File: src/rtl/concat_stream.sv
// Narrow-to-wide stream assembler: packs CONCAT_NUM beats of DATAW_IN bits into one
// DATAW_OUT word, with valid/ready on both sides, selectable lane order and partial-word flush.
module concat_stream #(
  parameter int DATAW_IN   = 8,
  parameter int DATAW_OUT  = 32,
  parameter int CONCAT_NUM = 4,
  parameter int CNT_W      = $clog2(CONCAT_NUM + 1),
  parameter bit MSB_FIRST  = 1'b0
) (
  input  logic                 clk,
  input  logic                 rst,
  input  logic                 in_valid,
  input  logic [DATAW_IN-1:0]  din,
  output logic                 in_ready,
  input  logic                 flush,
  output logic                 out_valid,
  output logic [DATAW_OUT-1:0] dout,
  output logic [CNT_W-1:0]     out_lanes,
  output logic                 out_last,
  input  logic                 out_ready
);

  if (DATAW_OUT != DATAW_IN * CONCAT_NUM) begin : g_width_check
    $error("concat_stream: DATAW_OUT must equal DATAW_IN*CONCAT_NUM");
  end
  if (CONCAT_NUM < 2) begin : g_num_check
    $error("concat_stream: CONCAT_NUM must be >= 2");
  end

  localparam logic [CNT_W-1:0] LAST_CNT = CNT_W'(CONCAT_NUM - 1);

  logic [DATAW_OUT-1:0] acc;
  logic [DATAW_OUT-1:0] accMerged;
  logic [CNT_W-1:0]     cnt;
  logic [CNT_W-1:0]     laneIdx;
  logic [CNT_W-1:0]     effLanes;
  logic                 slotFree;
  logic                 accIn;
  logic                 complete;
  logic                 doFlush;
  logic                 loadOut;

  // Only the closing beat of a word has to wait for the output slot.
  always_comb begin
    slotFree = !out_valid || out_ready;
    in_ready = !((cnt == LAST_CNT) && !slotFree);
    accIn    = in_valid && in_ready;
    laneIdx  = MSB_FIRST ? (LAST_CNT - cnt) : cnt;
    effLanes = cnt + CNT_W'(accIn);
    complete = accIn && (cnt == LAST_CNT);
    doFlush  = flush && slotFree && (effLanes != '0);
    loadOut  = complete || doFlush;
  end

  // Accumulator view including this cycle's beat, so completion and flush can emit it directly.
  always_comb begin
    accMerged = acc;
    if (accIn) begin
      accMerged[laneIdx*DATAW_IN +: DATAW_IN] = din;
    end
  end

  always_ff @(posedge clk or negedge rst) begin
    if (!rst) begin
      acc <= '0;
      cnt <= '0;
    end else if (loadOut) begin
      acc <= '0;
      cnt <= '0;
    end else if (accIn) begin
      acc <= accMerged;
      cnt <= cnt + 1'b1;
    end
  end

  // Output register: a load in the same cycle as a drain keeps out_valid high (no bubble).
  always_ff @(posedge clk or negedge rst) begin
    if (!rst) begin
      out_valid <= 1'b0;
      dout      <= '0;
      out_lanes <= '0;
      out_last  <= 1'b0;
    end else if (loadOut) begin
      out_valid <= 1'b1;
      dout      <= accMerged;
      out_lanes <= effLanes;
      out_last  <= flush;
    end else if (out_ready) begin
      out_valid <= 1'b0;
    end
  end

endmodule
File: config.mk
export PLATFORM = ihp-sg13g2
export DESIGN_NAME = concat_stream
export DESIGN_NICKNAME = d
export VERILOG_FILES = /design/src/rtl/concat_stream.sv
export SDC_FILE = /design/constraint.sdc
export NUM_CORES = 1
export LEC_CHECK = 0
export BUFFER_PORTS_ARGS = -buffer_cell sg13g2_buf_2
export CAP_MARGIN = 20
export CELL_PAD_IN_SITES_DETAIL_PLACEMENT = 1
export CELL_PAD_IN_SITES_GLOBAL_PLACEMENT = 2
export CORE_UTILIZATION = 36
export DETAILED_ROUTE_END_ITERATION = 7
export GPL_TIMING_DRIVEN = 0
export PLACE_DENSITY_LB_ADDON = 0.05
export SETUP_SLACK_MARGIN = 0.2
export SYNTH_ARGS = -nofsm -noshare
export SYNTH_HDL_FRONTEND = slang
export SYNTH_SLANG_ARGS = --single-unit
File: constraint.sdc
create_clock -name clk -period 1.1 [get_ports clk]
set_input_delay 0.055 -clock clk [delete_from_list [all_inputs] [get_ports clk]]
set_output_delay 0.055 -clock clk [all_outputs]
set_load 0.02 [all_outputs]
# Word level (Yosys, flattened, before mapping)
# Index checks and enable logic that the tools add are counted.
# totals
reg_bits	72
input_bits	13
wordCells	33
# op_classes
n_addsub	3
n_eq_ne	1
shifts	2
muxes	8
reduce_logical	13
# op_table
cell	count
2-to-1 mux 32 bit	3
negation 6 -> 34 bit	1
variable shift 8 x 34 -> 32 bit (first input constant)	1
indexed part select 8 x 34 -> 32 bit	1
bitwise mux 32 bit	1
2-to-1 mux 3 bit	2
logical AND 1 bit	5
nonzero test 2 bit	2
adder 3 x 1 -> 3 bit	1
adder 3 x 1 -> 3 bit (second input constant)	1
equality test 3 x 2 -> 1 bit (second input constant)	1
logical NOT 1 bit	3
nonzero test 3 bit	1
logical OR 1 bit	2
2-to-1 mux 1 bit	2

# Logic depth before layout (Yosys ltp)
# Gate-level depths: netlist of the first run.
# depth
depth_word	11
mapped_depth	7
depth_no_buf	4

# Worst setup path before layout of the first run
# No wires, ideal clock.
# synth_path
path_kind	flip-flop to flip-flop
start	register cnt[0]
end	register dout[10]
arrival_ns	1.055
required_time_ns	0.978
setup_slack_ns	-0.077
stages_incl_launch_ff	6
path_buffers	1
path_cell_list	dfrbpq_1 > nor2b_2 > nand3_1 > a21oi_2 > buf_8 > mux2_1
# synth_between
elab_chain_cells	8
# synth_rtl
element	line	rtl
start: declaration	34	logic [CNT_W-1:0] cnt;
start signal: assignment	72	cnt <= cnt + 1'b1;
parallel branches: the longest is 8 deep, another holds negation 6 -> 34 bit	--	
end signal: assignment	85	dout <= accMerged;
end: declaration	17	output logic [DATAW_OUT-1:0] dout,
# Parallel ways; which one is timed is not known.
# A chain may end at the register's enable or synchronous reset.

# Worst setup path in the final report of the first run
# layout_path
start	register cnt[2]
end	register dout[6]
# The elaborated chain is that of the path after synthesis.

==> results.py, run 1 <==
metrics = {
    "detailed_routing": {
        "viasPerCell": 5.73,
        "wl_mm": 12.5,
        "via_count": 2308,
        "drcViolationCount": 0,
        "drt_first_iter_violations": 118,
        "firstDrtPassIters": 4,
        "postRouteAntennaNets": 0,
        "wl_per_cell_um": 31.0,
    },
    "cts": {
        "htree_num_levels": 4,
        "cts_tree": "built",
        "clock_tree.buffer_depth": 2,
        "clkTransAtPathRegs_ns": 0.03,
        "cts_sinks": 72,
        "cts_root_buf": "buf_4",
        "clock_latency_ns": 0.34,
        "numCtsBuffers": 17,
    },
    "sta": {
        "finalClockSkew_ns": 0.00783,
        "final-hold-violation-count": 0,
        "relSlewSlack_pct": 89.3,
        "period_share_pct": 112,
        "max_freq_mhz": 813,
        "timing.setup.tns_ns": -4.96,
        "hold-worst-slack_ns": 0.0102,
        "fin_ws_ns": -0.130,
        "period_minus_slack_ns": 1.23,
        "slew_viol_final": 0,
        "fanout_violations": 1,
        "rsz0062_at_grt": "true",
        "tightest_slew_ns": 0.269,
        "setup_viol": 67,
    },
    "floorplan": {
        "floorplan.initialDensity_pct": 37.6,
        "num_rows": 32,
        "n_tap_cell": 0,
        "die_area_um2": 25800,
        "die-width_um": 161,
        "core_um2": 15200,
        "die_y_um": 161,
        "pin_count": 51,
    },
    "place": {
        "gp_congestion": 0.455,
        "hpwl_mm": 8.61,
        "io_buffer_count": 50,
        "place_inst": 329,
        "dpl_worst_slack_ns": -0.796,
    },
    "pwr": {
        "power.total_uw": 9700,
        "cellPowerDensity_nw_per_um2": 1220,
        "ir_drop_mv": 16.0,
        "p_leak_uw": 0.485,
    },
    "critical_path": {
        "crit_fanout": 8,
        "rr_worst_depth": 10,
        "cp.arrival_ns": 1.44,
        "end_kind": "flip-flop",
        "start_kind": "flip-flop",
        "critPathMaxStageDelay_ns": 0.18,
        "path_cells": "buf_8, buf_16, buf_1, nor4_2, or2_1, a21oi_2, buf_2, buf_8, buf_16, mux2_1",
        "critPathRequiredTime_ns": 1.31,
        "worst-setup-path-type": "reg -> reg",
        "crit_slowest_cell": "dfrbpq_1",
    },
    "layout": {
        "fill_cells": 942,
        "layout_commonest_cell": "dfrbpq_1",
        "nets": 404,
        "final_cells": 403,
        "diodes": 0,
        "drive_gt1_share_pct": 33.3,
        "final_cell_mix": "dfrbpq_1, buf_2, mux2_1, buf_1, buf_8",
        "syn2layout_area_growth_pct": 40.2,
        "regArea_um2": 3530,
        "multiInputGateArea_um2": 1980,
    },
    "synth": {
        "synthCells": 254,
        "syn-cell-area_um2": 5690,
        "synth-seq-area-share_pct": 62.0,
        "ys_types": 27,
        "ys_warn_count": 1,
        "synth_seq_cells": 72,
        "synth_fp_nets": 267,
        "syn_avg_cell_area_um2": 22.4,
    },
    "grt": {
        "grt_first_pass_wirelength_mm": 19.3,
        "overflow": 0,
        "grt.total_usage_pct": 6.79,
        "grt_max_degree": 17,
        "grt_pass1_vias": 2626,
        "antenna_found_initial": 0,
    },
    "min_path": {
        "hold_depth": 3,
        "min_path_type": "in -> reg",
    },
    "status": {
        "outcome": "complete, but fails checks",
        "violations": "fanout limit, setup timing",
    },
    "flow_run": {
        "drv_cap": 0,
    },
}
==> metal layers <==
| metal | share of wire (%) | track usage, % | wire [um] | up-vias |
|---|---|---|---|---|
| Metal2 | 55 | 16.6 | 6910 | 1076 |
| Metal3 | 44 | 11.2 | 5560 | 9 |
| Metal5 | 0 | 0 | 0 | - |
| Metal4 | 0.26 | 0 | 32 | 0 |
| Metal1 | - | - | - | 1223 |
==> critical path: cells and delay by family, from the launching register on <==
| kind | cells | cell delay [ns] |
|---|---|---|
| buffers and inverters | 6 | 0.48 |
| and+or+nand+nor | 2 | 0.27 |
| DFF | 1 | 0.18 |
| muxes | 1 | 0.13 |
| AOI/OAI and AO/OA | 1 | 0.05 |
==> power by group <==
group	internal, uW	total, uW	switching [uW]
Clock	1180	1950	768
Combinational	1600	2820	1220
Sequential	4700	4940	231
==> sequential cells by signal, summed over array words and instances (netlist names) <==
signal,flops
dout,32
out_valid,1
acc,32
out_last,1
cnt,3
out_lanes,3
==> final cells by class <==
class / count / area share [%]
flip-flops and latches: 72 / 44.3
multi-input cells: 149 / 24.8
repair buffers: 118 / 19.9
inverters: 21 / 1.43
clock buffers: 23 / 5.46
plain buffers: 12 / 3.59
clock inverters: 8 / 0.546
==> repair_timing <==
action | 4_1_cts | 5_1_grt
pin swaps | 11 | 8
hold buffers | 1 | 0
endpoints found under the hold margin | 1 | 0
gates resized for setup | 63 | 15
setup buffers | 30 | 12
setup endpoints to repair | 73 | 73
==> synthesized netlist by cell type <==
| cell | instances | area, um^2 |
|---|---|---|
| a21o_1 | 9 | 114 |
| a21oi_1 | 3 | 27.2 |
| a21oi_2 | 1 | 14.5 |
| a221oi_1 | 2 | 29.0 |
| a22oi_1 | 10 | 108 |
| and2_1 | 26 | 236 |
| and3_1 | 1 | 12.7 |
| and4_1 | 2 | 29.0 |
| buf_1 | 3 | 21.8 |
| buf_2 | 5 | 45.4 |
| buf_8 | 4 | 94.3 |
| dfrbpq_1 | 72 | 3530 |
| inv_1 | 21 | 114 |
| mux2_1 | 50 | 907 |
| nand2_1 | 6 | 43.5 |
| nand2_2 | 1 | 10.9 |
| nand2b_1 | 1 | 9.07 |
| nand2b_2 | 1 | 14.5 |
| nand3_1 | 3 | 27.2 |
| nand3b_1 | 1 | 12.7 |
| nor2_1 | 14 | 102 |
| nor2b_1 | 2 | 18.1 |
| nor2b_2 | 1 | 12.7 |
| nor3_2 | 1 | 16.3 |
| nor4_1 | 9 | 98.0 |
| o21ai_1 | 4 | 36.3 |
| or2_1 | 1 | 9.07 |
==> per-stage QoR <==
step / util [%] / area, um^2
detailed placement: 42.4 / 6420
global route: 52.6 / 7980
CTS: 51.2 / 7750
floorplan: - / 5790
finish: 52.6 / 7980
global placement: 41.2 / 6240
==> final timing paths <==
| kind | from | endpoint | slack (ns) |
|---|---|---|---|
| worst max-delay path | cnt[2] | dout[6] | -0.13 |
| worst min-delay path | out_ready | out_valid | 0.01 |
| worst max register to register | cnt[2] | dout[6] | -0.13 |
| worst min register to register | acc[24] | acc[24] | 0.28 |
| max in group asynchronous | rst | acc[31] | 0.44 |
| min in group asynchronous | rst | dout[6] | 0.05 |
==> logic make-up after synthesis <==
kind of cell,after synthesis,share of synthesized area [%]
AOI/OAI and AO/OA,29,5.80
and+or+nand+nor,70,11.4
buffers and inverters,33,4.85
DFF,72,62.0
muxes,50,15.9
Note: power is estimated with default switching activity, not from simulation.
==> run 2: changes to the inputs <==
==> constraint.sdc (replaced) <==
create_clock -name clk -period 1.1 [get_ports clk]
set_input_delay 0.22 -clock clk [delete_from_list [all_inputs] [get_ports clk]]
set_output_delay 0.22 -clock clk [all_outputs]
set_load 0.02 [all_outputs]
==> run 2 against run 1 <==
The run still ends with fanout limit, setup timing unresolved. Critical path depth fell by 1. Routed wire length rose by 2.4%. Cell count rose by 2.0%. Fmax fell by 2.2%. Global-route usage barely moved. Core utilization rose by 3.3 points. Via count rose by 2.0%.
==> results.py, run 2 (synthesis results as in run 1) <==
metrics = {
    "detailed_routing": {
        "drcViolationCount": 0,
        "drt_first_iter_violations": 113,
        "routed-wl-metal3_mm": 5.65,
        "wl_per_cell_um": 31.2,
        "wl_mm": 12.8,
        "firstDrtPassIters": 4,
        "viasPerCell": 5.73,
        "via_count": 2355,
        "postRouteAntennaNets": 0,
        "wl_metal2_mm": 7.11,
        "metal4_length_um": 44,
    },
    "layout": {
        "final_cell_mix": "dfrbpq_1, buf_8, mux2_1, buf_1, buf_2",
        "fill_cells": 905,
        "multiInputGateArea_um2": 2000,
        "regArea_um2": 3550,
        "stdcell_area_um2": 8480,
        "layout_commonest_cell": "dfrbpq_1",
        "diodes": 0,
        "nets": 412,
        "syn2layout_area_growth_pct": 48.9,
        "drive_gt1_share_pct": 37.5,
        "reg_top3": "acc: 32 flops, dout: 32 flops",
    },
    "sta": {
        "fanout_violations": 1,
        "fin_ws_ns": -0.157,
        "tightest_slew_ns": 0.265,
        "final-hold-violation-count": 0,
        "finalClockSkew_ns": 0.00648,
        "setup_viol": 71,
        "hold-worst-slack_ns": 0.125,
        "relSlewSlack_pct": 89.4,
        "rsz0062_at_grt": "true",
        "max_freq_mhz": 795,
        "slew_viol_final": 0,
        "period_minus_slack_ns": 1.26,
        "period_share_pct": 114,
        "timing.setup.tns_ns": -6.68,
    },
    "critical_path": {
        "start_kind": "flip-flop",
        "cp.arrival_ns": 1.47,
        "r2r_slack_ns": -0.16,
        "crit_fanout": 8,
        "worst-setup-path-type": "reg -> reg",
        "regToRegEndpoint": "dout[19]",
        "end_kind": "flip-flop",
        "rr_worst_depth": 9,
        "regToRegStartpoint": "cnt[2]",
        "critPathRequiredTime_ns": 1.31,
    },
    "cts": {
        "cts_hold_buf": 0,
        "clock_tree.buffer_depth": 2,
        "clock_latency_ns": 0.34,
        "cts_root_buf": "buf_4",
        "cts_sinks": 72,
        "numCtsBuffers": 17,
        "htree_num_levels": 4,
        "cts_tree": "built",
        "clkTransAtPathRegs_ns": 0.03,
    },
    "min_path": {
        "hold_depth": 3,
        "holdCritStartpoint": "flush",
        "min_path_type": "in -> reg",
        "hold_end": "out_valid",
    },
    "floorplan": {
        "die_y_um": 161,
        "die_area_um2": 25800,
        "core_um2": 15200,
        "pin_count": 51,
        "n_tap_cell": 0,
        "floorplan.initialDensity_pct": 37.6,
        "die-width_um": 161,
        "num_rows": 32,
    },
    "grt": {
        "antenna_found_initial": 0,
        "grt_pass1_vias": 2631,
        "grt.total_usage_pct": 6.83,
        "overflow": 0,
        "grt_first_pass_wirelength_mm": 19.4,
        "grt_max_degree": 17,
    },
    "pwr": {
        "power.total_uw": 10300,
        "cellPowerDensity_nw_per_um2": 1210,
        "ir_drop_mv": 13.0,
        "p_leak_uw": 0.468,
    },
    "status": {
        "outcome": "complete, but fails checks",
        "violations": "fanout limit, setup timing",
    },
    "place": {
        "io_buffer_count": 50,
        "dpl_worst_slack_ns": -0.796,
        "postPlaceCellArea_um2": 6420,
        "gp_congestion": 0.455,
        "hpwl_mm": 8.61,
    },
    "flow_run": {
        "drv_cap": 0,
    },
}
-- run 2: how the worst max path moves through the flow --
stage	start	endpoint	slack [ns]	cells after the start
6_report	cnt[2]	dout[19]	-0.16	9
4_1_cts	out_valid	in_ready	-0.14	5
3_3_place_gp	in_valid	dout[13]	-0.43	6
3_5_place_dp	cnt[2]	dout[21]	-0.80	8
2_1_floorplan	cnt[0]	dout[10]	-0.05	5
5_1_grt	cnt[0]	dout[19]	-0.26	7
-- run 2: repair_timing --
| item | 4_1_cts | 5_1_grt |
|---|---|---|
| gates resized for setup | 80 | 45 |
| setup buffers | 34 | 17 |
| endpoints found under the setup margin | 73 | 87 |
| pin swaps | 8 | 10 |
| gates cloned | 0 | 0 |
-- run 2: worst max-delay path, cell delays in order (launching register included) --
cell and delay (ns):
dfrbpq_1 0.18, buf_8 0.08, buf_16 0.07, nor2b_2 0.09
nand3_1 0.16, a21oi_2 0.14, buf_8 0.12, buf_16 0.08
buf_16 0.07, mux2_1 0.15
-- run 2: per-stage QoR --
step / util (%) / instances
after detailed placement: 42.4 / 329
after global placement: 41.2 / 304
final: 55.9 / 411
after floorplan: - / 254
after global routing: 55.9 / 411
after CTS: 52.2 / 394
-- run 2: area by class of cell --
cell class | count | area share [%]
flip-flops and latches | 72 | 41.9
repair buffers | 126 | 23.8
multi-input cells | 149 | 23.6
clock buffers | 23 | 5.14
plain buffers | 12 | 3.66
inverters | 21 | 1.35
clock inverters | 8 | 0.514
-- run 2: layer usage --
layer | track usage, % | up-vias | part of all wire [%]
Metal1 | - | 1240 | -
Metal4 | 0 | 0 | 0.34
Metal5 | 0 | - | 0
Metal2 | 16.8 | 1103 | 56
Metal3 | 11.2 | 12 | 44
-- run 2: report_power, final --
part           switching [uW]  internal [uW]
registers                 279           4740
logic                    1260           2020
clock network             776           1180
==> run 3: changes to the inputs <==
CORE_UTILIZATION = 40   (was 36)
clock period = 1.3 ns   (was 1.1 ns; I/O delays follow)
==> run 3 against run 2 <==
Combinational power fell by 27%. Register-to-register slack gained 0.25 ns. Sequential share of layout area increased by 2.6 points. Core utilization is 1.2 points higher. The run ends with fanout limit unresolved. Highest routed layer unchanged.
==> results.py, run 3 (synthesis results as in run 1) <==
metrics = {
    "sta": {
        "tightest_slew_ns": 0.250,
        "slew_viol_final": 0,
        "relSlewSlack_pct": 90.0,
        "hold-worst-slack_ns": 0.160,
        "setup_viol": 0,
        "fanout_violations": 1,
        "rsz0062_at_grt": "true",
        "period_minus_slack_ns": 1.24,
        "fin_ws_ns": 0.0574,
        "period_share_pct": 95.6,
        "timing.setup.tns_ns": 0,
        "finalClockSkew_ns": 0.00368,
        "final-hold-violation-count": 0,
        "max_freq_mhz": 805,
    },
    "flow_run": {
        "drv_cap": 0,
    },
    "grt": {
        "grt_pass1_vias": 2601,
        "overflow": 0,
        "grt.total_usage_pct": 7.18,
        "antenna_found_initial": 0,
        "grt_first_pass_wirelength_mm": 18.5,
        "grt_max_degree": 17,
    },
    "critical_path": {
        "start_kind": "flip-flop",
        "regToRegStartpoint": "cnt[2]",
        "r2r_slack_ns": 0.09,
        "worst-setup-path-type": "reg -> out",
        "crit_fanout": 2,
        "cp.arrival_ns": 0.98,
        "rr_worst_depth": 10,
        "critPathRequiredTime_ns": 1.04,
        "regToRegEndpoint": "dout[2]",
        "end_kind": "primary output",
    },
    "detailed_routing": {
        "postRouteAntennaNets": 0,
        "drcViolationCount": 0,
        "wl_mm": 12.0,
        "via_count": 2292,
        "firstDrtPassIters": 4,
        "viasPerCell": 5.74,
        "wl_per_cell_um": 30.2,
        "drt_first_iter_violations": 119,
    },
    "min_path": {
        "hold_depth": 3,
        "min_path_type": "in -> reg",
        "holdCritStartpoint": "flush",
        "hold_end": "out_valid",
    },
    "status": {
        "outcome": "complete, but fails checks",
        "violations": "fanout limit",
    },
    "cts": {
        "cts_root_buf": "buf_4",
        "clock_latency_ns": 0.34,
        "clock_tree.buffer_depth": 2,
        "numCtsBuffers": 17,
        "cts_hold_buf": 0,
        "cts_sinks": 72,
        "cts_tree": "built",
        "clkTransAtPathRegs_ns": 0.03,
        "htree_num_levels": 4,
    },
    "pwr": {
        "p_leak_uw": 0.410,
        "power.total_uw": 8220,
        "ir_drop_mv": 6.79,
        "cellPowerDensity_nw_per_um2": 1040,
    },
    "layout": {
        "final_cell_mix": "dfrbpq_1, buf_2, mux2_1, buf_1, buf_8",
        "reg_top3": "acc: 32 flops, dout: 32 flops",
        "layout_commonest_cell": "dfrbpq_1",
        "drive_gt1_share_pct": 32.8,
        "syn2layout_area_growth_pct": 39.4,
        "fill_cells": 829,
        "nets": 399,
        "diodes": 0,
    },
    "place": {
        "dpl_worst_slack_ns": -0.469,
        "hpwl_mm": 8.14,
        "gp_congestion": 0.463,
        "io_buffer_count": 50,
    },
    "floorplan": {
        "die_y_um": 154,
        "floorplan.initialDensity_pct": 41.0,
        "num_rows": 31,
        "die_area_um2": 23800,
        "n_tap_cell": 0,
        "pin_count": 51,
        "core_um2": 13900,
        "die-width_um": 154,
    },
}
[run 3: cell types whose count changed in the layout (fill, tap and decap cells not counted)]
cell and delta:
buf_8 -19, buf_2 +14, dfrbpq_1 +11, dfrbpq_2 -11
buf_1 -4, buf_16 -3, nor4_1 +3, nor4_2 -3
nand2b_1 +1, nand2b_2 -1
[run 3: repair_timing]
| item | 4_1_cts | 5_1_grt |
|---|---|---|
| endpoints found under the setup margin | 72 | 72 |
| pin swaps | 13 | 5 |
| gates resized for setup | 68 | 27 |
| setup buffers | 28 | 11 |
[run 3: how the worst max path moves through the flow]
stage | start | endpoint | slack, ns
global route | out_valid | in_ready | -0.02
global placement | in_valid | dout[10] | -0.22
detailed placement | in_valid | dout[11] | -0.47
finish | out_valid | in_ready | 0.06
floorplan | in_valid | dout[10] | 0.15
CTS | out_valid | in_ready | 0.03
[run 3: critical path: stages (launching register included)]
cell      delay [ns]
dfrbpq_2        0.18
nor2b_2         0.11
buf_2           0.09
buf_8           0.07
nand3_1         0.07
buf_2           0.12
[run 3: final cells by class]
class	instances	area, um^2	share of cell area [%]
clock inverters	8	43.5	0.549
inverters	21	114	1.44
plain buffers	12	281	3.55
multi-input cells	149	1960	24.7
flip-flops and latches	72	3530	44.5
clock buffers	24	443	5.58
repair buffers	113	1560	19.6
[run 3: through the flow]
step           instances  util [%]  instance area, um^2
5_1_grt              399      57.1                 7930
3_3_place_gp         304      44.2                 6150
2_1_floorplan        254         -                 5690
6_report             399      57.1                 7930
3_5_place_dp         328      45.5                 6320
4_1_cts              388      55.0                 7640
[run 3: routing by layer]
metal,track usage (%),vias up,wire length [um]
Metal1,-,1209,-
Metal2,17.9,1081,6720
Metal3,11.5,2,5320
Metal4,0,0,4
Metal5,0,-,0
[run 3: where the power goes]
group / internal (uW) / switching [uW] / total [uW]
registers: 3980 / 187 / 4160
clock network: 1010 / 653 / 1660
logic: 1350 / 1040 / 2390
total: 6330 / 1880 / 8220
